This design was run with a modified .lib file in place of the original IHP SG13G2 PDK's. Gate delays, capacitances and power were changed (see the excerpt below), so these are not the results of the original IHP SG13G2. The PDK's .lef, .gds and wire RC files are unchanged.

==> config.mk <==
export PLATFORM = ihp-sg13g2
export DESIGN_NAME = mem_port_arbiter
export DESIGN_NICKNAME = d
export VERILOG_FILES = /design/src/rtl/mem_port_arbiter_pkg.sv /design/src/rtl/mem_port_rr_select.sv /design/src/rtl/mem_port_arbiter.sv
export SDC_FILE = /design/constraint.sdc
export NUM_CORES = 1
export LEC_CHECK = 0
export ABC_AREA = 1
export BUFFER_PORTS_ARGS = -buffer_cell sg13g2_buf_1
export CORE_MARGIN = 25
export CORE_UTILIZATION = 27
export DETAILED_ROUTE_END_ITERATION = 8
export GPL_ROUTABILITY_DRIVEN = 0
export LIB_FILES = /design/modified/sg13g2_stdcell_typ_1p20V_25C.lib
export PLACE_DENSITY = 0.88
export SLEW_MARGIN = 25
export SYNTH_ARGS = -nofsm -noshare
export SYNTH_HDL_FRONTEND = slang
export SYNTH_SLANG_ARGS = --single-unit
==> constraint.sdc <==
create_clock -name clk -period 2 [get_ports clk]
set_input_delay 0.3 -clock clk [delete_from_list [all_inputs] [get_ports clk]]
set_output_delay 0.3 -clock clk [all_outputs]
set_load 0.03 [all_outputs]
==> src/rtl/mem_port_arbiter_pkg.sv <==
// Shared types and widths for the memory port arbiter.
// Width macros fall back to a 32-bit address / 2x32-bit fetch line when not supplied by the build.
`ifndef ADDR_WIDTH
`define ADDR_WIDTH 32
`endif
`ifndef INSTRUCTION_WIDTH
`define INSTRUCTION_WIDTH 32
`endif
`ifndef FETCH_WIDTH
`define FETCH_WIDTH 2
`endif

package mem_port_arbiter_pkg;
  localparam int MEM_ADDR_W = `ADDR_WIDTH;
  localparam int MEM_LINE_W = `INSTRUCTION_WIDTH * `FETCH_WIDTH;

  typedef enum logic {
    MEM_OWNER_FETCH = 1'b0,
    MEM_OWNER_LSU   = 1'b1
  } mem_owner_t;

  typedef enum logic {
    MEM_ARB_IDLE     = 1'b0,
    MEM_ARB_WAIT_RSP = 1'b1
  } mem_arb_state_t;
endpackage

==> src/rtl/mem_port_rr_select.sv <==
// Two-way round-robin select between fetch and LSU; holds the last-granted owner.
module mem_port_rr_select
  import mem_port_arbiter_pkg::*;
(
  input  logic clk,
  input  logic rst,
  input  logic fetch_req,
  input  logic lsu_req,
  input  logic gnt,
  output logic sel_lsu
);

  mem_owner_t rr_last_reg;

  always_comb begin
    if (fetch_req && lsu_req)
      sel_lsu = (rr_last_reg == MEM_OWNER_FETCH);
    else
      sel_lsu = lsu_req;
  end

  always_ff @(posedge clk) begin
    if (rst)
      rr_last_reg <= MEM_OWNER_FETCH;
    else if (gnt)
      rr_last_reg <= sel_lsu ? MEM_OWNER_LSU : MEM_OWNER_FETCH;
  end

endmodule

==> src/rtl/mem_port_arbiter.sv <==
// Shares one memory port between instruction fetch and the LSU, one transaction in flight.
// Define MEM_ARB_RR_EN for round-robin arbitration; otherwise the LSU has fixed priority.
module mem_port_arbiter
  import mem_port_arbiter_pkg::*;
#(
  parameter int ADDR_W = MEM_ADDR_W,
  parameter int LINE_W = MEM_LINE_W
) (
  input  logic              clk,
  input  logic              rst,
  input  logic [ADDR_W-1:0] fetch_bus_addr,
  input  logic              fetch_bus_read_req,
  input  logic              fetch_flush,
  output logic [LINE_W-1:0] bus_fetch_data,
  output logic              bus_fetch_read_ack,
  input  logic [ADDR_W-1:0] lsu_addr,
  input  logic              lsu_req,
  input  logic              lsu_we,
  input  logic [31:0]       lsu_wdata,
  input  logic [3:0]        lsu_wmask,
  output logic [31:0]       lsu_rdata,
  output logic              lsu_ack,
  output logic [ADDR_W-1:0] mem_addr,
  output logic              mem_we,
  output logic [31:0]       mem_wdata,
  output logic [3:0]        mem_wmask,
  output logic              mem_req,
  input  logic              mem_gnt,
  input  logic              mem_rvalid,
  input  logic [LINE_W-1:0] mem_rdata,
  output logic              arb_csrf_fetch_stall_add
);

  mem_arb_state_t state_reg;
  mem_owner_t     owner_reg;
  logic           drop_reg;

  logic issue_win;
  logic rsp;
  logic sel_lsu;
  logic granted;

  assign rsp       = !rst && (state_reg == MEM_ARB_WAIT_RSP) && mem_rvalid;
  assign issue_win = (state_reg == MEM_ARB_IDLE) || rsp;
  assign mem_req   = !rst && issue_win && (fetch_bus_read_req || lsu_req);
  assign granted   = mem_req && mem_gnt;

`ifdef MEM_ARB_RR_EN
  mem_port_rr_select u_rr_select (
    .clk       (clk),
    .rst       (rst),
    .fetch_req (fetch_bus_read_req),
    .lsu_req   (lsu_req),
    .gnt       (granted),
    .sel_lsu   (sel_lsu)
  );
`else
  assign sel_lsu = lsu_req;
`endif

  // Fetch never writes, so its write fields are forced to zero.
  assign mem_addr  = sel_lsu ? lsu_addr : fetch_bus_addr;
  assign mem_we    = sel_lsu && lsu_we;
  assign mem_wdata = sel_lsu ? lsu_wdata : 32'h0;
  assign mem_wmask = sel_lsu ? lsu_wmask : 4'h0;

  assign arb_csrf_fetch_stall_add = !rst && issue_win && fetch_bus_read_req && sel_lsu;

  // A flush arriving with the response itself also kills that response.
  assign bus_fetch_read_ack = rsp && (owner_reg == MEM_OWNER_FETCH) && !drop_reg && !fetch_flush;
  assign lsu_ack            = rsp && (owner_reg == MEM_OWNER_LSU);
  assign bus_fetch_data     = mem_rdata;
  assign lsu_rdata          = mem_rdata[31:0];

  always_ff @(posedge clk) begin
    if (rst) begin
      state_reg <= MEM_ARB_IDLE;
      owner_reg <= MEM_OWNER_FETCH;
      drop_reg  <= 1'b0;
    end else begin
      if (granted) begin
        state_reg <= MEM_ARB_WAIT_RSP;
        owner_reg <= sel_lsu ? MEM_OWNER_LSU : MEM_OWNER_FETCH;
      end else if (rsp) begin
        state_reg <= MEM_ARB_IDLE;
      end
      // Returning response retires the drop; a fetch granted this cycle starts clean.
      if (rsp)
        drop_reg <= 1'b0;
      else if ((state_reg == MEM_ARB_WAIT_RSP) && (owner_reg == MEM_OWNER_FETCH) && fetch_flush)
        drop_reg <= 1'b1;
    end
  end

endmodule
==> ihp-sg13g2_excerpts/config.mk <==
# Some lines of ihp-sg13g2/config.mk
# The design's config.mk overrides what is set with ?=.
export DONT_USE_CELLS += \
sg13g2_lgcp_1 \
sg13g2_sighold \
sg13g2_slgcp_1 \
sg13g2_dfrbp_2
export IO_PLACER_V ?= Metal2
export IO_PLACER_H ?= Metal3
export CORE_MARGIN ?= 17.5
export PLACE_DENSITY ?= 0.65
export MIN_ROUTING_LAYER    ?= Metal2
export MAX_ROUTING_LAYER    ?= Metal5
==> ihp-sg13g2_excerpts/tech.lef <==
# Some lines of ihp-sg13g2/lef/sg13g2_tech.lef
LAYER Metal2
  TYPE ROUTING ;
  DIRECTION VERTICAL ;
  PITCH 0.48 ;
  WIDTH 0.20 ;
END Metal2
LAYER Metal3
  TYPE ROUTING ;
  DIRECTION HORIZONTAL ;
  PITCH 0.42 ;
  WIDTH 0.20 ;
END Metal3
LAYER Metal4
  TYPE ROUTING ;
  DIRECTION VERTICAL ;
  PITCH 0.48 ;
  WIDTH 0.20 ;
END Metal4
LAYER Metal5
  TYPE ROUTING ;
  DIRECTION HORIZONTAL ;
  PITCH 0.42 ;
  WIDTH 0.20 ;
END Metal5
# Some lines of ihp-sg13g2/lef/sg13g2_stdcell.lef
SITE CoreSite
  CLASS CORE ;
  SIZE 0.48 BY 3.78 ;
END CoreSite
==> ihp-sg13g2_excerpts/setRC.tcl <==
# Some lines of ihp-sg13g2/setRC.tcl
# kohm/um and pF/um, for estimates until the routed wires are extracted.
set_layer_rc -layer Metal2 -resistance 2.53519E-03 -capacitance 1.69121E-04
set_layer_rc -layer Metal3 -resistance 1.54329E-03 -capacitance 1.82832E-04
set_layer_rc -layer Metal4 -resistance 6.31424E-04 -capacitance 1.66454E-04
set_layer_rc -layer Metal5 -resistance 6.84051E-04 -capacitance 8.57431E-05
set_wire_rc -signal -resistance 2.07259E-03 -capacitance 1.73072E-04
set_wire_rc -clock -resistance 2.48603E-03 -capacitance 1.44812E-04
==> ihp-sg13g2_excerpts/modified/cells.lib <==
/* modified .lib: these are not the original PDK's values */
/* An excerpt, not the whole library; the values are the modified ones that the flow read. Cells:
   for some kinds of gate, the type with the most instances after synthesis of run 1. It also covers
   part of the worst setup path after layout of run 1. Delay tables are given for some arcs of that
   path, cut to the rows and columns near its slews and loads. Where several tables fit an arc's
   edges, the slowest sets its delay; tables that set no delay on this path are left out. Further
   tables are examples, with their first few index points only. Everything else is left out. */
/* /design/modified/sg13g2_stdcell_typ_1p20V_25C.lib (modified) */
library (sg13g2_stdcell_typ_1p20V_25C) {
  delay_model : table_lookup;
  capacitive_load_unit (1,pf);
  leakage_power_unit : "1pW";
  time_unit : "1ns";
  voltage_unit : "1V";
  nom_voltage : 1.2;
  power_lut_template (POWER_7x7ds1) {
    variable_1 : input_transition_time;
    variable_2 : total_output_net_capacitance;
  }
  lu_table_template (TIMING_DELAY_7x7ds1) {
    variable_1 : input_net_transition;
    variable_2 : total_output_net_capacitance;
  }
  cell (sg13g2_a21oi_1) {
    area : 9.072;
    cell_leakage_power : 115.622;
    pin (Y) {
      direction : "output";
      function : "!((A1*A2)+B1)";
      timing () {
        related_pin : "A1";
        timing_sense : negative_unate;
        timing_type : combinational;
        cell_rise (TIMING_DELAY_7x7ds1) {
          index_1 ("0.0186, 0.0966");
          index_2 ("0.001, 0.0234, 0.039");
          values ( \
            "0.0544158, 0.207295, 0.311734", \
            "0.0842714, 0.244948, 0.349878" \
          );
        }
      }
    }
    pin (A1) {
      direction : "input";
      capacitance : 0.00213988;
      rise_capacitance : 0.00212;
      fall_capacitance : 0.00215976;
    }
    pin (A2) {
      direction : "input";
      capacitance : 0.00216514;
      rise_capacitance : 0.00219803;
      fall_capacitance : 0.00213224;
    }
    pin (B1) {
      direction : "input";
      capacitance : 0.00204359;
      rise_capacitance : 0.00209365;
      fall_capacitance : 0.00199353;
    }
  }
  cell (sg13g2_and3_1) {
    area : 12.7008;
    cell_leakage_power : 206.793;
    pin (X) {
      direction : "output";
      function : "(A*B*C)";
      timing () {
        related_pin : "A";
        timing_sense : positive_unate;
        timing_type : combinational;
        cell_rise (TIMING_DELAY_7x7ds1) {
          index_1 ("0.0186, 0.0966");
          index_2 ("0.001, 0.0234, 0.039");
          values ( \
            "0.152831, 0.281364, 0.356101", \
            "0.20689, 0.336291, 0.411517" \
          );
        }
      }
    }
    pin (A) {
      direction : "input";
      capacitance : 0.00253572;
      rise_capacitance : 0.0025286;
      fall_capacitance : 0.00254283;
    }
    pin (B) {
      direction : "input";
      capacitance : 0.00251441;
      rise_capacitance : 0.00255653;
      fall_capacitance : 0.00247229;
    }
    pin (C) {
      direction : "input";
      capacitance : 0.00252248;
      rise_capacitance : 0.00257661;
      fall_capacitance : 0.00246835;
    }
  }
  cell (sg13g2_buf_1) {
    area : 7.2576;
    cell_leakage_power : 77.2219;
    pin (X) {
      direction : "output";
      function : "A";
      timing () {
        related_pin : "A";
        timing_sense : positive_unate;
        timing_type : combinational;
        cell_rise (TIMING_DELAY_7x7ds1) {
          index_1 ("0.0186, 0.0966, 0.174, 0.3294");
          index_2 ("0.0234, 0.039, 0.0648, 0.108");
          values ( \
            "0.160288, 0.220858, 0.320838, 0.487847", \
            "0.207427, 0.268096, 0.367919, 0.535183", \
            "0.237383, 0.297937, 0.397928, 0.564968", \
            "0.281759, 0.342199, 0.441738, 0.608582" \
          );
        }
        cell_fall (TIMING_DELAY_7x7ds1) {
          index_1 ("0.0186, 0.0966");
          index_2 ("0.001, 0.0234, 0.039");
          values ( \
            "0.0732506, 0.149968, 0.198456", \
            "0.118819, 0.197569, 0.246148" \
          );
        }
      }
      internal_power () {
        related_pin : "A";
        rise_power (POWER_7x7ds1) {
          index_1 ("0.0186, 0.0966, 0.174");
          index_2 ("0.001, 0.0234, 0.039");
          values ( \
            "0.00800019, 0.00857419, 0.00855945", \
            "0.00762027, 0.00809075, 0.00819827", \
            "0.00767346, 0.0080186, 0.00803067" \
          );
        }
      }
    }
    pin (A) {
      direction : "input";
      capacitance : 0.00160701;
      rise_capacitance : 0.00162784;
      fall_capacitance : 0.00158618;
    }
  }
  cell (sg13g2_dfrbpq_1) {
    area : 48.9888;
    cell_leakage_power : 444.149;
    pin (Q) {
      direction : "output";
      function : "IQ";
      timing () {
        related_pin : "CLK";
        timing_sense : non_unate;
        timing_type : rising_edge;
        cell_rise (TIMING_DELAY_7x7ds1) {
          index_1 ("0.0186, 0.0966, 0.174");
          index_2 ("0.001, 0.0234");
          values ( \
            "0.214147, 0.303532", \
            "0.26562, 0.355792", \
            "0.300786, 0.390793" \
          );
        }
      }
    }
    pin (CLK) {
      direction : "input";
      capacitance : 0.0025758;
      rise_capacitance : 0.0027615;
      fall_capacitance : 0.00235916;
    }
    pin (D) {
      direction : "input";
      capacitance : 0.00132025;
      rise_capacitance : 0.00131086;
      fall_capacitance : 0.00132964;
    }
    pin (RESET_B) {
      direction : "input";
      capacitance : 0.00473059;
      rise_capacitance : 0.00473983;
      fall_capacitance : 0.00472289;
    }
    ff (IQ,IQN) {
      clear : "RESET_B'";
      clocked_on : "CLK";
      next_state : "D";
    }
  }
  cell (sg13g2_inv_1) {
    area : 5.4432;
    cell_leakage_power : 70.5636;
    pin (Y) {
      direction : "output";
      function : "!(A)";
      timing () {
        related_pin : "A";
        timing_sense : negative_unate;
        timing_type : combinational;
        cell_rise (TIMING_DELAY_7x7ds1) {
          index_1 ("0.0186, 0.0966, 0.174");
          index_2 ("0.001, 0.0234, 0.039");
          values ( \
            "0.0310527, 0.128194, 0.193487", \
            "0.0601484, 0.192342, 0.260236", \
            "0.0746835, 0.243155, 0.318968" \
          );
        }
      }
    }
    pin (A) {
      direction : "input";
      capacitance : 0.00235131;
      rise_capacitance : 0.00239374;
      fall_capacitance : 0.00230888;
    }
  }
  cell (sg13g2_mux2_1) {
    area : 18.144;
    cell_leakage_power : 216.778;
    pin (X) {
      direction : "output";
      function : "(!S*A0)+(S*A1)";
      timing () {
        related_pin : "S";
        timing_sense : negative_unate;
        timing_type : combinational;
        when : "(A0 * !A1)";
        cell_fall (TIMING_DELAY_7x7ds1) {
          index_1 ("0.174, 0.3294, 0.6408");
          index_2 ("0.001, 0.0234");
          values ( \
            "0.338216, 0.453518", \
            "0.391619, 0.507085", \
            "0.46973, 0.585238" \
          );
        }
      }
      internal_power () {
        related_pin : "S";
        rise_power (POWER_7x7ds1) {
          index_1 ("0.0186, 0.0966");
          index_2 ("0.001, 0.0234, 0.039");
          values ( \
            "0.0159751, 0.016645, 0.0166934", \
            "0.0158144, 0.0164502, 0.016553" \
          );
        }
      }
    }
    pin (A0) {
      direction : "input";
      capacitance : 0.00191858;
      rise_capacitance : 0.00194788;
      fall_capacitance : 0.00188928;
    }
    pin (A1) {
      direction : "input";
      capacitance : 0.00199038;
      rise_capacitance : 0.00201956;
      fall_capacitance : 0.0019612;
    }
    pin (S) {
      direction : "input";
      capacitance : 0.00348471;
      rise_capacitance : 0.00351665;
      fall_capacitance : 0.00345278;
    }
  }
  cell (sg13g2_nand2_1) {
    area : 7.2576;
    cell_leakage_power : 57.6844;
    pin (Y) {
      direction : "output";
      function : "!(A*B)";
      timing () {
        related_pin : "A";
        timing_sense : negative_unate;
        timing_type : combinational;
        cell_rise (TIMING_DELAY_7x7ds1) {
          index_1 ("0.0186, 0.0966, 0.174");
          index_2 ("0.001, 0.0234, 0.039");
          values ( \
            "0.0322596, 0.123342, 0.184736", \
            "0.062062, 0.183908, 0.247493", \
            "0.0769346, 0.231897, 0.303076" \
          );
        }
      }
    }
    pin (A) {
      direction : "input";
      capacitance : 0.00245304;
      rise_capacitance : 0.00248849;
      fall_capacitance : 0.00241759;
    }
    pin (B) {
      direction : "input";
      capacitance : 0.0025314;
      rise_capacitance : 0.00263163;
      fall_capacitance : 0.00243117;
    }
  }
  cell (sg13g2_nor2b_1) {
    area : 9.072;
    cell_leakage_power : 98.9961;
    pin (Y) {
      direction : "output";
      function : "!(A+!B_N)";
      timing () {
        related_pin : "A";
        timing_sense : negative_unate;
        timing_type : combinational;
        cell_rise (TIMING_DELAY_7x7ds1) {
          index_1 ("0.0186, 0.0966");
          index_2 ("0.001, 0.0234, 0.039");
          values ( \
            "0.0363817, 0.173131, 0.266004", \
            "0.0600017, 0.209461, 0.302452" \
          );
        }
      }
      internal_power () {
        related_pin : "B_N";
        rise_power (POWER_7x7ds1) {
          index_1 ("0.0186, 0.0966");
          index_2 ("0.001, 0.0234, 0.039");
          values ( \
            "0.00611218, 0.00634648, 0.00632975", \
            "0.00597261, 0.00627252, 0.00640375" \
          );
        }
      }
    }
    pin (A) {
      direction : "input";
      capacitance : 0.00216338;
      rise_capacitance : 0.00221806;
      fall_capacitance : 0.00210869;
    }
    pin (B_N) {
      direction : "input";
      capacitance : 0.00167679;
      rise_capacitance : 0.00169914;
      fall_capacitance : 0.00165445;
    }
  }
  cell (sg13g2_tiehi) {
    area : 7.2576;
    cell_leakage_power : 55.7435;
    pin (L_HI) {
      direction : "output";
      function : "1";
    }
  }
}
Results with the modified .lib:
---- Word-level counts from Yosys, hierarchy flattened ----
Index checks and enable logic that the tools add are counted.
cells by class
  reductions and logical operators ........ 21
  bitwise logic cells ..................... 2
  order comparisons ....................... 0
  add/subtract/negate cells ............... 0
  muxes and demuxes ....................... 6
  eq/ne operators ......................... 0
  $mul .................................... 0
  shift-type cells ........................ 0
  divide/modulo/power cells ............... 0
operators with widths
  cell               count
  $mux 32            2
  $logic_and 1x1->1  14
  $mux 4             1
  $logic_not 1->1    3
  $mux 1             3
  $logic_or 1x1->1   2
  $not 1->1          2
  $reduce_bool 2->1  1
  $reduce_or 2->1    1
word-level totals
  register bits ........................... 3
  memory bits (read-only) ................. 0
  latch bits .............................. 0
  word-level logic and storage cells ...... 32
  memories ................................ 0
  bits of input ports ..................... 172
  bits in writable memories ............... 0
  output and inout bits ................... 169

---- Longest topological paths before layout ----
Gate-level depths: netlist of run 1.
  depth in word-level cells ............... 8
  mapped depth ............................ 7
  depth with buffers taken out ............ 7

---- Worst setup path before layout of run 1 ----
Ideal clock, no wire load.
  kind .................................... input-to-output
  start ................................... input mem_rvalid
  end ..................................... output bus_fetch_read_ack
  stages .................................. 3
  path buffers ............................ 0
  required time ........................... 1700 ps
  path slack .............................. 784 ps
  arrival time ............................ 916 ps
  cell sequence ........................... nor2b_1 > nand2_1 > nor4_1
between the ends
  cells in the longest elaborated chain, start to end .. 4
RTL lines
  what                            line                    text
  start, declared                 mem_port_arbiter.sv:29  input logic mem_rvalid,
  $logic_and 1x1->1               mem_port_arbiter.sv:43  assign rsp = !rst && (state_reg == MEM_ARB_WAIT_RSP) && mem_rvalid;
  $logic_and 1x1->1 (3 in a row)  mem_port_arbiter.sv:70  assign bus_fetch_read_ack = rsp && (owner_reg == MEM_OWNER_FETCH) && !drop_reg && !fetch_flush;
  end, declared                   mem_port_arbiter.sv:15  output logic bus_fetch_read_ack,
Every way passes these cells.

---- Worst setup path after layout of run 1 ----
  start ................................... input lsu_req
  end ..................................... output mem_addr[7]
between the ends
  cells in the longest elaborated chain, start to end .. 1
RTL lines
  what             line                    text
  start, declared  mem_port_arbiter.sv:17  input logic lsu_req,
  $mux 32          mem_port_arbiter.sv:62  assign mem_addr = sel_lsu ? lsu_addr : fetch_bus_addr;
  end, declared    mem_port_arbiter.sv:23  output logic [ADDR_W-1:0] mem_addr,
Every way passes these cells.

---- Use of the excerpt's cells after synthesis of run 1 ----
instances and area
  cell type        count  total area (um^2)
  buf_1            96     696.7
  nor2b_1          41     372.0
  mux2_1           32     580.6
  inv_1            4      21.8
  dfrbpq_1         3      147.0
  and3_1           1      12.7
  a21oi_1          1      9.1
  nand2_1          1      7.3
  tiehi            1      7.3
  other types (7)  21     353.8
  all cells        201    2208.1

---- Cell delays on the worst setup path of the routed design of run 1 ----
With extracted wires. A load is pins plus wire; the timer also models wire resistance, so a delay can differ from the table's value at that load.
start of the path
  kind .................................... input-to-output
  arrival at the input port ............... 0.3000 ns
arcs
  cell type  arc   edge in and out  wire delay to the input (ns)  slew at the input (ns)  load (pF)  cell delay (ns)
  buf_1      A->X  rise->rise       0.0000                        0.0001                  0.0353     0.1947
  buf_1      A->X  rise->rise       0.0008                        0.2071                  0.0403     0.3119
  mux2_1     S->X  rise->fall       0.0008                        0.2360                  0.0067     0.3888
  buf_1      A->X  fall->fall       0.0001                        0.0775                  0.0367     0.2267
at the end point
  arrival time ............................ 1.4245 ns
  required time ........................... 1.7000 ns
  path slack .............................. 0.2755 ns

Results with the modified .lib:
==> results.md, run 1 <==
Status:
- The flow ran to the end, and the final reports show no timing, DRC or antenna violations.

Synth:
- The top cell type by area accounts for 31.55% of the synthesized area.
- buf_1 takes more of the synthesized area than any other cell.
- The post-synthesis instance area is 2208 sq um.
- The synthesized netlist contains 16 unique library cells.
- The register area share after synthesis is 6.656%.
- A synthesized cell averages 10.99 sq um.
- The library cell with the highest instance count after synthesis is buf_1.
- Ranked by total cell area, the synthesized netlist is headed by buf_1, mux2_1, nor2b_1.
- For this run, the leading register cell type out of synthesis is dfrbpq_1.
- Synthesis produced a netlist whose cell count is 201.
- The number of register bits inferred by synthesis is 3.
- The number of warnings issued by yosys is 1.
- In the synthesized netlist, the cells that appear most often are buf_1, nor2b_1, mux2_1, nor2_1.

Layout:
- For this run, the post-layout net count is 467.
- The finished cells cover 2723 sq um.
- The antenna diode count is 0.
- The number of filler instances in the final layout is 531.
- The area occupied by registers is 147.0 sq um.
- The area added between synthesis and finish is 23.34%.
- The area of combinational cells with multiple inputs is 1080 sq um.
- The finished layout holds 294 standard cells, fillers aside.
- The fraction of layout cells with a size suffix above 1 is 2.041%.

Floorplanning:
- The inserted tap cell count is 0.
- The total I/O pin count is 341.
- The die outline width is 140.4 um.
- For this configuration, the core starts out at a cell density of 28.30%.
- Row generation in the floorplan step produced 23 rows.
- The core area is 7804 sq um.
- The floorplan step defined a die boundary enclosing 19720 sq um.
- The y dimension of the die is 140.4 um.

Detailed routing:
- For this block, the initial DRC count from the detailed router was 114.
- Dividing the detail-routed via count by the number of cells gives 4.969.
- The number of vias after detailed routing is 1461.
- The sum of Metal4 wire segment lengths after detailed routing is 178 um.
- In this run the remaining antenna-violating nets after routing total 0.
- For this run, the detailed router's first-pass iteration total came to 4.
- The post-route Metal2 wirelength is 4725 um.
- After detailed routing, the average wire length per cell comes to 35.10 um.
- The final wirelength is 10320 um.
- Summed over all nets, wire length on Metal3 after detailed routing comes to 5413 um.
- The DRC violations left is 0.

Worst setup path:
- The depth of the critical timing path with buffers and inverters included is 4.
- The arrival time at the worst endpoint is 1420 ps.
- The cell family contributing the most delay on the critical path is buffers and inverters.
- The worst endpoint required time is 1700 ps.
- The start-to-end type of the worst setup path is in -> out.
- Along the worst path, the maximum fanout reaches 8.
- The cell repeated most along the worst path is buf_1.
- The count of cells along the worst register-to-register path is 7.
- For this design, the slowest cell found on the critical path is mux2_1.
- The critical path contains buffers and inverters numbering 3 combined.
- The sort of element at the end of the critical path is an output port.
- On the worst path, the slowest cell contributes a delay of 390 ps.
- The kind of start point of the critical path is a primary input.
- The signal on the critical path passes through buf_1 -> buf_1 -> mux2_1 -> buf_1.

STA:
- The max-slew violation total from the final report came to 0.
- The clock period could shrink to 1725 ps.
- Derived from the worst setup path, the maximum achievable clock frequency is 579.9 MHz.
- The clock arrives with 1.085 ps of skew.
- Setup repair after global routing left no endpoint under its margin.
- In this run the tightest slew margin relative to its limit is 90.59%.
- The total count of hold-check failures in the final report is 0.
- The final setup violation count is 0.
- The total negative setup slack is 0 ps.
- Once routing completed, OpenROAD measured the worst setup slack at 275.5 ps.
- The worst path uses 86.23% of the clock period.
- The transition time at the pin with the least slew margin is 236.0 ps.
- The number of max-fanout violations in the final report is 0.

Hold path:
- The depth of the worst hold-timing path is 2.
- The tightest min-delay check is of the in -> reg type.

Clock network:
- For this design, the sink count on the clock tree is 3.
- The later pin in the worst-skew pair is clocked with a latency of 220 ps.
- In this run the post-CTS setup repair buffer count came out at 0.
- The TritonCTS buffer count is 3.
- The cell sitting at the root of the clock tree is a buf_4.
- The longest clock path from root to sink contains 2 buffers.
- The number of levels in the clock H-tree is 1.
- Clock-pin slew was measured on the worst setup and hold paths at 40 ps.
- The post-cts resize count is 0.
- TritonCTS built the clock tree.
- The count of hold-fix buffers inserted at cts is 0.

Place:
- The placed cell area is 2665 sq um.
- At the placement stage, the worst setup path has a slack of 260.3 ps.
- During placement, the flow inserted port buffers numbering 180.
- The number of cells in the design after placement is 290.
- The sum of net half-perimeters after detailed placement is 9671 um.

Power and ir drop:
- The clock share of power is 23.4%.
- Net switching is 33.11% of the power.
- The leakage power total is 309.3 nW.
- The largest vdd supply drop is 2.440 mV.
- The internal power is 0.3457 mW.
- The sequential cell fraction of total power is 15.3%.
- The part of the power in combinational logic is 61.3%.
- The switching power of the nets is 0.1713 mW.
- Dividing total power by cell area gives a power density of 189.9 nW/um^2.

Job:
- Across the run, the number of max-cap violations was 0.

GRT:
- The first global-routing pass estimated 13550 um of wire.
- The pin count of the biggest net entering global routing is 9.
- For this run the aggregate overflow at the end of global routing stands at 0.
- The global-route total usage across every layer is 6.677%.
- The initial antenna violation count is 0.
- The number of global-route vias before repair is 1470.
-- power groups by stage --
stage                     combinational, mW  sequential, mW  clock [mW]
after floorplan                       0.364          0.0798           0
after global routing                  0.336          0.0794       0.130
after global placement                0.313          0.0800           0
final                                 0.317          0.0792       0.121
after CTS                             0.319          0.0792       0.122
after detailed placement              0.318          0.0801           0
-- per-stage QoR --
step | util [%] | power [mW] | hold WS, ps
finish | 34.90 | 0.5172 | 326.8
global route | 34.90 | 0.5457 | 319.1
global placement | 34.15 | 0.3927 | 361.4
floorplan | - | 0.4437 | 336.4
detailed placement | 34.15 | 0.3984 | 361.4
CTS | 34.90 | 0.5207 | 317.5
-- path summary, 6_finish.rpt --
path / slack [ps] / start / to
worst max-delay path: 280 / lsu_req / mem_addr[7]
worst min-delay path: 330 / rst / state_reg
worst max register to register: 1140 / state_reg / owner_reg
worst min register to register: 370 / drop_reg / drop_reg
-- cell usage in the layout, fill, tap and decap left out --
cell type / count
mux2_1: 32
buf_1: 190
tiehi: 3
nor3_1: 2
dfrbpq_1: 3
buf_2: 1
nor2b_1: 41
nor2_1: 8
nor4_1: 2
inv_1: 4
buf_4: 4
and3_1: 1
a21oi_1: 1
inv_2: 1
nand2_1: 1
-- per-layer routing --
layer / part of all wire, % / vias up / GRT usage [%]
Metal1: - / 724 / -
Metal2: 46 / 699 / 14.38
Metal3: 52 / 38 / 12.28
Metal4: 1.7 / 0 / 0.2354
Metal5: 0 / - / 0
-- logic make-up (layout without fill, tap and decap cells) --
logic type	after synthesis	after routing	share of synthesized area [%]
buffers and inverters	109	200	44.12
and+or+nand+nor	55	55	22.19
muxes	32	32	26.29
DFF	3	3	6.656
other	1	3	0.3287
AOI/OAI and AO/OA	1	1	0.4108
-- layout make-up --
type / count / share of cell area [%]
timing repair buffer: 191 / 50.97
sequential: 3 / 5.396
inverter: 5 / 1.066
clock buffer: 4 / 2.132
multi-input combinational: 88 / 39.64
tie: 3 / 0.7995
Power figures use the tool's default switching activity.
==> run 2: changes to the inputs <==
- clock period: 2 -> 2.17 ns (I/O delays scaled with it)
Results with the modified .lib:
==> results.md, run 2 (synthesis results as in run 1) <==
Status:
- Status: finished clean (unchanged).

STA:
- The transition time at the pin with the least slew margin is 296.0 ps (was 236.0 ps).
- The max-slew violation total from the final report came to 0 (unchanged).
- The final setup violation count came to 0 (unchanged).
- The relative max-transition margin came to 88.19% (was 90.59%).
- The total negative setup slack is 0 ps (unchanged).
- The peak clock frequency supported by timing is 562.8 MHz.
- The largest clock skew in the final design is 0.4791 ps (was 1.085 ps).
- The number of max-fanout violations in the final report is 0 (unchanged).
- The worst path uses 81.88% of the clock period.
- Setup repair after global routing missed its margin: false (unchanged).
- The final worst slack was 393.2 ps (was 275.5 ps).
- The routed design could run at a clock period as short as 1777 ps.
- The worst hold margin is 356.0 ps (was 326.8 ps).
- The total count of hold-check failures in the final report is 0 (unchanged).

Floorplanning:
- The core area is 7804 sq um (unchanged).
- The inserted tap cell count came to 0 (unchanged).
- The die outline width came to 140.4 um (unchanged).
- The starting density of the core is 28.30% (unchanged).
- The y dimension of the die came to 140.4 um (unchanged).
- The floorplan row count is 23 (unchanged).
- The die area is 19720 sq um (unchanged).
- The total I/O pin count is 341 (unchanged).

Detailed routing:
- The vias per cell is 5.003 (was 4.969).
- The number of design-rule violations left by the first detailed-router iteration was 80 (was 114).
- The final wirelength is 10320 um (about the same).
- The number of optimization iterations in the first detailed-route pass is 4 (unchanged).
- The number of vias after detailed routing is 1476 (was 1461).
- The routed wire length per instance was 34.99 um (was 35.10 um).
- The DRC violations left is 0 (unchanged).
- The residual antenna-violating net count after detailed routing came to 0 (unchanged).

Worst setup path:
- The startpoint of the worst-slack reg-to-reg timing path was state_reg (unchanged).
- The launch point of the worst path is lsu_req (unchanged).
- The end of the worst register-to-register path is owner_reg (unchanged).
- The start-to-end type of the worst setup path was in -> out (unchanged).
- The reg-to-reg setup timing slack is 1270 ps (was 1140 ps).
- The sort of element at the end of the critical path was an output port (unchanged).
- The count of cells along the worst register-to-register path is 7 (unchanged).
- The maximum fanout count along the critical path is 8 (unchanged).
- The arrival time at the worst endpoint is 1450 ps (was 1420 ps).
- The worst endpoint required time is 1840 ps (was 1700 ps).
- The kind of start point of the critical path is a primary input (unchanged).

Place:
- The number of buffers inserted by port buffering was 180 (unchanged).
- The sum of net half-perimeters after detailed placement came to 9667 um (was 9671 um).
- The number of cells in the design after placement is 291 (was 290).
- The post-placement setup slack is 384.5 ps (was 260.3 ps).
- The placed cell area was 2673 sq um (was 2665 sq um).

Layout:
- The net total in the final layout is 468 (was 467).
- The final design utilization is 34.99% (was 34.90%).
- The fraction of layout cells with a size suffix above 1 is 2.034% (was 2.041%).
- The area occupied by registers is 147.0 sq um (unchanged).
- The non-filler instance count after layout was 295 (was 294).
- The area of combinational cells with multiple inputs is 1080 sq um (unchanged).
- The most common library cell in the layout ignoring fill and taps is buf_1 (unchanged).
- The area added between synthesis and finish is 23.66% (was 23.34%).
- The number of filler instances in the final layout is 555 (was 531).
- The antenna diode count came to 0 (unchanged).
- Most used cells in the layout excluding fill and tap cells: buf_1, nor2b_1, mux2_1 (unchanged).
- The post-route cell area is 2731 sq um (was 2723 sq um).

Power and ir drop:
- The switching power of the nets was 0.1561 mW (was 0.1713 mW).
- The clock share of power came to 22.9% (was 23.4%).
- The internal power is 0.3191 mW (was 0.3457 mW).
- The power per cell area is 174.1 nW/um^2 (was 189.9 nW/um^2).
- The sequential cell fraction of total power is 15.4% (was 15.3%).
- The largest vdd supply drop is 3.063 mV (was 2.440 mV).
- The post-route total power is 0.4755 mW (was 0.5172 mW).
- The switching share of power is 32.83% (was 33.11%).
- The part of the power in combinational logic is 61.7% (was 61.3%).
- The leakage power total is 302.1 nW (was 309.3 nW).

Clock network:
- The post-cts resize count is 0 (unchanged).
- The number of sinks on the clock net came to 3 (unchanged).
- The TritonCTS clock tree was done (unchanged).
- The worst-skew pair later-pin latency was 220 ps (about the same).
- The count of hold-fix buffers inserted at cts is 0 (unchanged).
- The number of levels in the clock H-tree is 1 (unchanged).
- The TritonCTS buffer count came to 3 (unchanged).
- The clock tree buffer depth came to 2 (unchanged).
- The number of setup buffers added after CTS is 0 (unchanged).
- The root cell of the clock tree was buf_4 (unchanged).
- The clock transition time at the flip-flop clock pins of the worst setup and hold paths is 40 ps (about the same).

Hold path:
- The endpoint with the worst hold slack is drop_reg (was state_reg).
- The class of the tightest hold or removal check is in -> reg (unchanged).
- The depth of the worst hold-timing path is 2 (unchanged).
- The worst hold path startpoint is rst (unchanged).

Job:
- The number of violations of the max-capacitance limit is 0 (unchanged).

GRT:
- The number of global-route vias before repair is 1522 (was 1470).
- The global-route total usage across every layer is 6.626% (was 6.677%).
- The pin count of the biggest net entering global routing came to 9 (unchanged).
- The wire length of the first global-routing pass is 13460 um (was 13550 um).
- The initial antenna violation count is 0 (unchanged).
- The total global routing overflow was 0 (unchanged).
[run 2: final cells by class]
cell class / count / share of cell area [%]
clock buffers: 4 / 2.126
flip-flops and latches: 3 / 5.382
inverters: 5 / 1.063
multi-input cells: 88 / 39.53
repair buffers: 192 / 51.10
tie cells: 3 / 0.7973
[run 2: power by group through the flow]
stage / logic, mW / clock network (mW) / registers, mW
CTS: 0.295 / 0.110 / 0.0731
global placement: 0.289 / 0 / 0.0737
finish: 0.293 / 0.109 / 0.0731
detailed placement: 0.294 / 0 / 0.0738
floorplan: 0.335 / 0 / 0.0735
global route: 0.311 / 0.115 / 0.0733
[run 2: worst max-delay path by stage]
| stage | cells after the start | endpoint | slack [ps] |
|---|---|---|---|
| 2_1_floorplan | 3 | bus_fetch_read_ack | 900 |
| 3_3_place_gp | 5 | mem_addr[8] | 440 |
| 3_5_place_dp | 5 | mem_addr[2] | 380 |
| 4_1_cts | 5 | mem_addr[2] | 380 |
| 5_1_grt | 5 | mem_addr[2] | 310 |
| 6_report | 5 | mem_addr[10] | 390 |
[run 2: worst max-delay path: stages]
cell	delay (ps)
buf_1	110
buf_2	170
buf_1	260
mux2_1	370
buf_1	210
[run 2: per-layer routing]
layer   track usage (%)  vias up  wire length (um)
Metal4           0.2354        2                96
Metal1                -      721                 -
Metal5                0        -                 3
Metal2            14.50      719              4845
Metal3            12.02       34              5377
==> run 3: changes to the inputs <==
- CORE_UTILIZATION: 27 -> 23
- PLACE_DENSITY: 0.88 -> 0.8
- clock period: 2.17 -> 1.5 ns (I/O delays scaled with it)
Results with the modified .lib:
==> results.md, run 3 (synthesis results as in run 1) <==
Clock network:
- The TritonCTS clock tree is done (unchanged).
- The TritonCTS buffer count was 3 (unchanged).
- The number of levels in the clock H-tree came to 1 (unchanged).
- The number of sinks on the clock net is 3 (unchanged).
- The number of setup buffers added after CTS is 0 (unchanged).
- The count of hold-fix buffers inserted at cts is 0 (unchanged).
- The worst-skew pair later-pin latency is 220 ps (about the same).
- The clock tree buffer depth is 2 (unchanged).
- The post-cts resize count was 0 (unchanged).
- The clock transition time at the flip-flop clock pins of the worst setup and hold paths is 40 ps (about the same).
- The root cell of the clock tree is buf_4 (unchanged).

Worst setup path:
- The launch point of the worst path is lsu_req (unchanged).
- The startpoint of the worst-slack reg-to-reg timing path is state_reg (unchanged).
- The start-to-end type of the worst setup path is in -> out (unchanged).
- The maximum fanout count along the critical path came to 7 (was 8).
- The sort of element at the end of the critical path is an output port (unchanged).
- The kind of start point of the critical path is a primary input (unchanged).
- The arrival time at the worst endpoint is 1170 ps (was 1450 ps).
- The worst endpoint required time is 1270 ps (was 1840 ps).

Place:
- The placed cell area is 2702 sq um (was 2673 sq um).
- The sum of net half-perimeters after detailed placement is 9759 um (was 9667 um).
- The number of buffers inserted by port buffering is 180 (unchanged).

Detailed routing:
- The number of design-rule violations left by the first detailed-router iteration is 74 (was 80).
- The routed wire length per instance is 34.34 um (was 34.99 um).
- The vias per cell was 4.883 (was 5.003).
- The final wirelength was 10230 um (was 10320 um).
- The number of vias after detailed routing is 1455 (was 1476).
- The number of optimization iterations in the first detailed-route pass came to 4 (unchanged).
- The DRC violations left was 0 (unchanged).
- The residual antenna-violating net count after detailed routing is 0 (unchanged).

Power and ir drop:
- The leakage power total is 384.9 nW (was 302.1 nW).
- The part of the power in combinational logic is 62.0% (was 61.7%).
- The power per cell area is 251.8 nW/um^2 (was 174.1 nW/um^2).
- The internal power is 0.4674 mW (was 0.3191 mW).
- The sequential cell fraction of total power is 15.1% (was 15.4%).
- The clock share of power is 22.9% (about the same).
- The switching power of the nets is 0.2304 mW (was 0.1561 mW).
- The largest vdd supply drop is 2.016 mV (was 3.063 mV).
- The switching share of power is 33.00% (was 32.83%).

Hold path:
- The class of the tightest hold or removal check is in -> reg (unchanged).
- The worst hold path startpoint is rst (unchanged).

Floorplanning:
- The inserted tap cell count is 0 (unchanged).
- The total I/O pin count is 341 (unchanged).
- The core area is 9208 sq um (was 7804 sq um).
- The floorplan row count is 25 (was 23).
- The y dimension of the die is 148.0 um (was 140.4 um).
- The die outline width is 148.0 um (was 140.4 um).
- The die area is 21900 sq um (was 19720 sq um).
- The starting density of the core is 23.98% (was 28.30%).

STA:
- The final setup violation count is 0 (unchanged).
- The max-slew violation total from the final report is 0 (unchanged).
- The total count of hold-check failures in the final report was 0 (unchanged).
- Derived from the worst setup path, the maximum achievable clock frequency is 716.0 MHz.
- The final critical path takes up 93.11% of the cycle.
- The transition time at the pin with the least slew margin came to 232.3 ps (was 296.0 ps).
- Setup repair after global routing missed its margin: false (unchanged).
- The number of max-fanout violations in the final report was 0 (unchanged).
- The final critical path time including I/O delays and setup is 1397 ps.
- The largest clock skew in the final design came to 2.379 ps (was 0.4791 ps).
- The relative max-transition margin is 90.74% (was 88.19%).
- The total negative setup slack is 0 ps (unchanged).

Layout:
- The area occupied by registers came to 147.0 sq um (unchanged).
- The post-route cell area was 2772 sq um (was 2731 sq um).
- The antenna diode count is 0 (unchanged).
- The most common library cell in the layout ignoring fill and taps is buf_1 (unchanged).
- The final design utilization came to 30.11% (was 34.99%).
- The area added between synthesis and finish is 25.55% (was 23.66%).
- The fraction of layout cells with a size suffix above 1 is 4.698% (was 2.034%).
- Most used cells in the layout excluding fill and tap cells: buf_1, nor2b_1, mux2_1 (unchanged).
- The number of filler instances in the final layout is 666 (was 555).
- The area of combinational cells with multiple inputs came to 1080 sq um (unchanged).
- The net total in the final layout is 471 (was 468).

GRT:
- The global-route total usage across every layer is 5.807% (was 6.626%).
- The initial antenna violation count is 0 (unchanged).
- The wire length of the first global-routing pass is 13220 um (was 13460 um).
- The total global routing overflow is 0 (unchanged).
- The number of global-route vias before repair is 1519 (was 1522).
- The pin count of the biggest net entering global routing came to 9 (unchanged).

Job:
- The number of violations of the max-capacitance limit is 0 (unchanged).

Status:
- Status: finished clean (unchanged).
[run 3: cell types whose count changed in the layout (fill, tap and decap cells not counted)]
| cell | change |
|---|---|
| buf_1 | -5 |
| buf_4 | +1 |
| buf_2 | +7 |
[run 3: worst paths after layout]
path	cells past startpoint	slack, ps	endpoint
hold / removal	2	240	drop_reg
setup / recovery	5	100	mem_addr[9]
hold reg to reg	2	370	drop_reg
setup reg to reg	7	580	owner_reg
[run 3: layer usage]
metal | up-vias | share of wire [%] | GRT usage [%] | routed length (um)
Metal4 | 0 | 0.60 | 0.1473 | 61
Metal2 | 706 | 47 | 12.31 | 4773
Metal3 | 22 | 53 | 10.87 | 5398
Metal5 | - | 0 | 0 | 0
Metal1 | 727 | - | - | -
[run 3: stage by stage]
| step | hold slack (ps) | total power, mW | setup WS (ps) | cells |
|---|---|---|---|---|
| after floorplan | 294.6 | 0.5916 | 417.6 | 203 |
| after detailed placement | 355.6 | 0.5376 | 66.50 | 294 |
| final | 238.9 | 0.6982 | 103.3 | 298 |
| after CTS | 232.3 | 0.6991 | 65.42 | 298 |
| after global routing | 252.9 | 0.7328 | 1.535 | 298 |
| after global placement | 357.7 | 0.5317 | 97.89 | 294 |
[run 3: power groups by stage]
stage | Sequential, mW | Clock, mW | Combinational, mW
after global routing | 0.106 | 0.170 | 0.457
after CTS | 0.106 | 0.161 | 0.432
after global placement | 0.107 | 0 | 0.425
after detailed placement | 0.107 | 0 | 0.431
after floorplan | 0.106 | 0 | 0.485
final | 0.106 | 0.160 | 0.433
[run 3: final cells by class]
cell class / instances / area share [%]
clock buffers: 4 / 2.094
multi-input cells: 88 / 38.94
repair buffers: 195 / 51.83
flip-flops and latches: 3 / 5.301
inverters: 5 / 1.047
tie cells: 3 / 0.7853
[run 3: worst max-delay path, stage by stage]
cell and delay, ps:
buf_1 80, buf_2 140, buf_2 180, mux2_1 320, buf_1 220
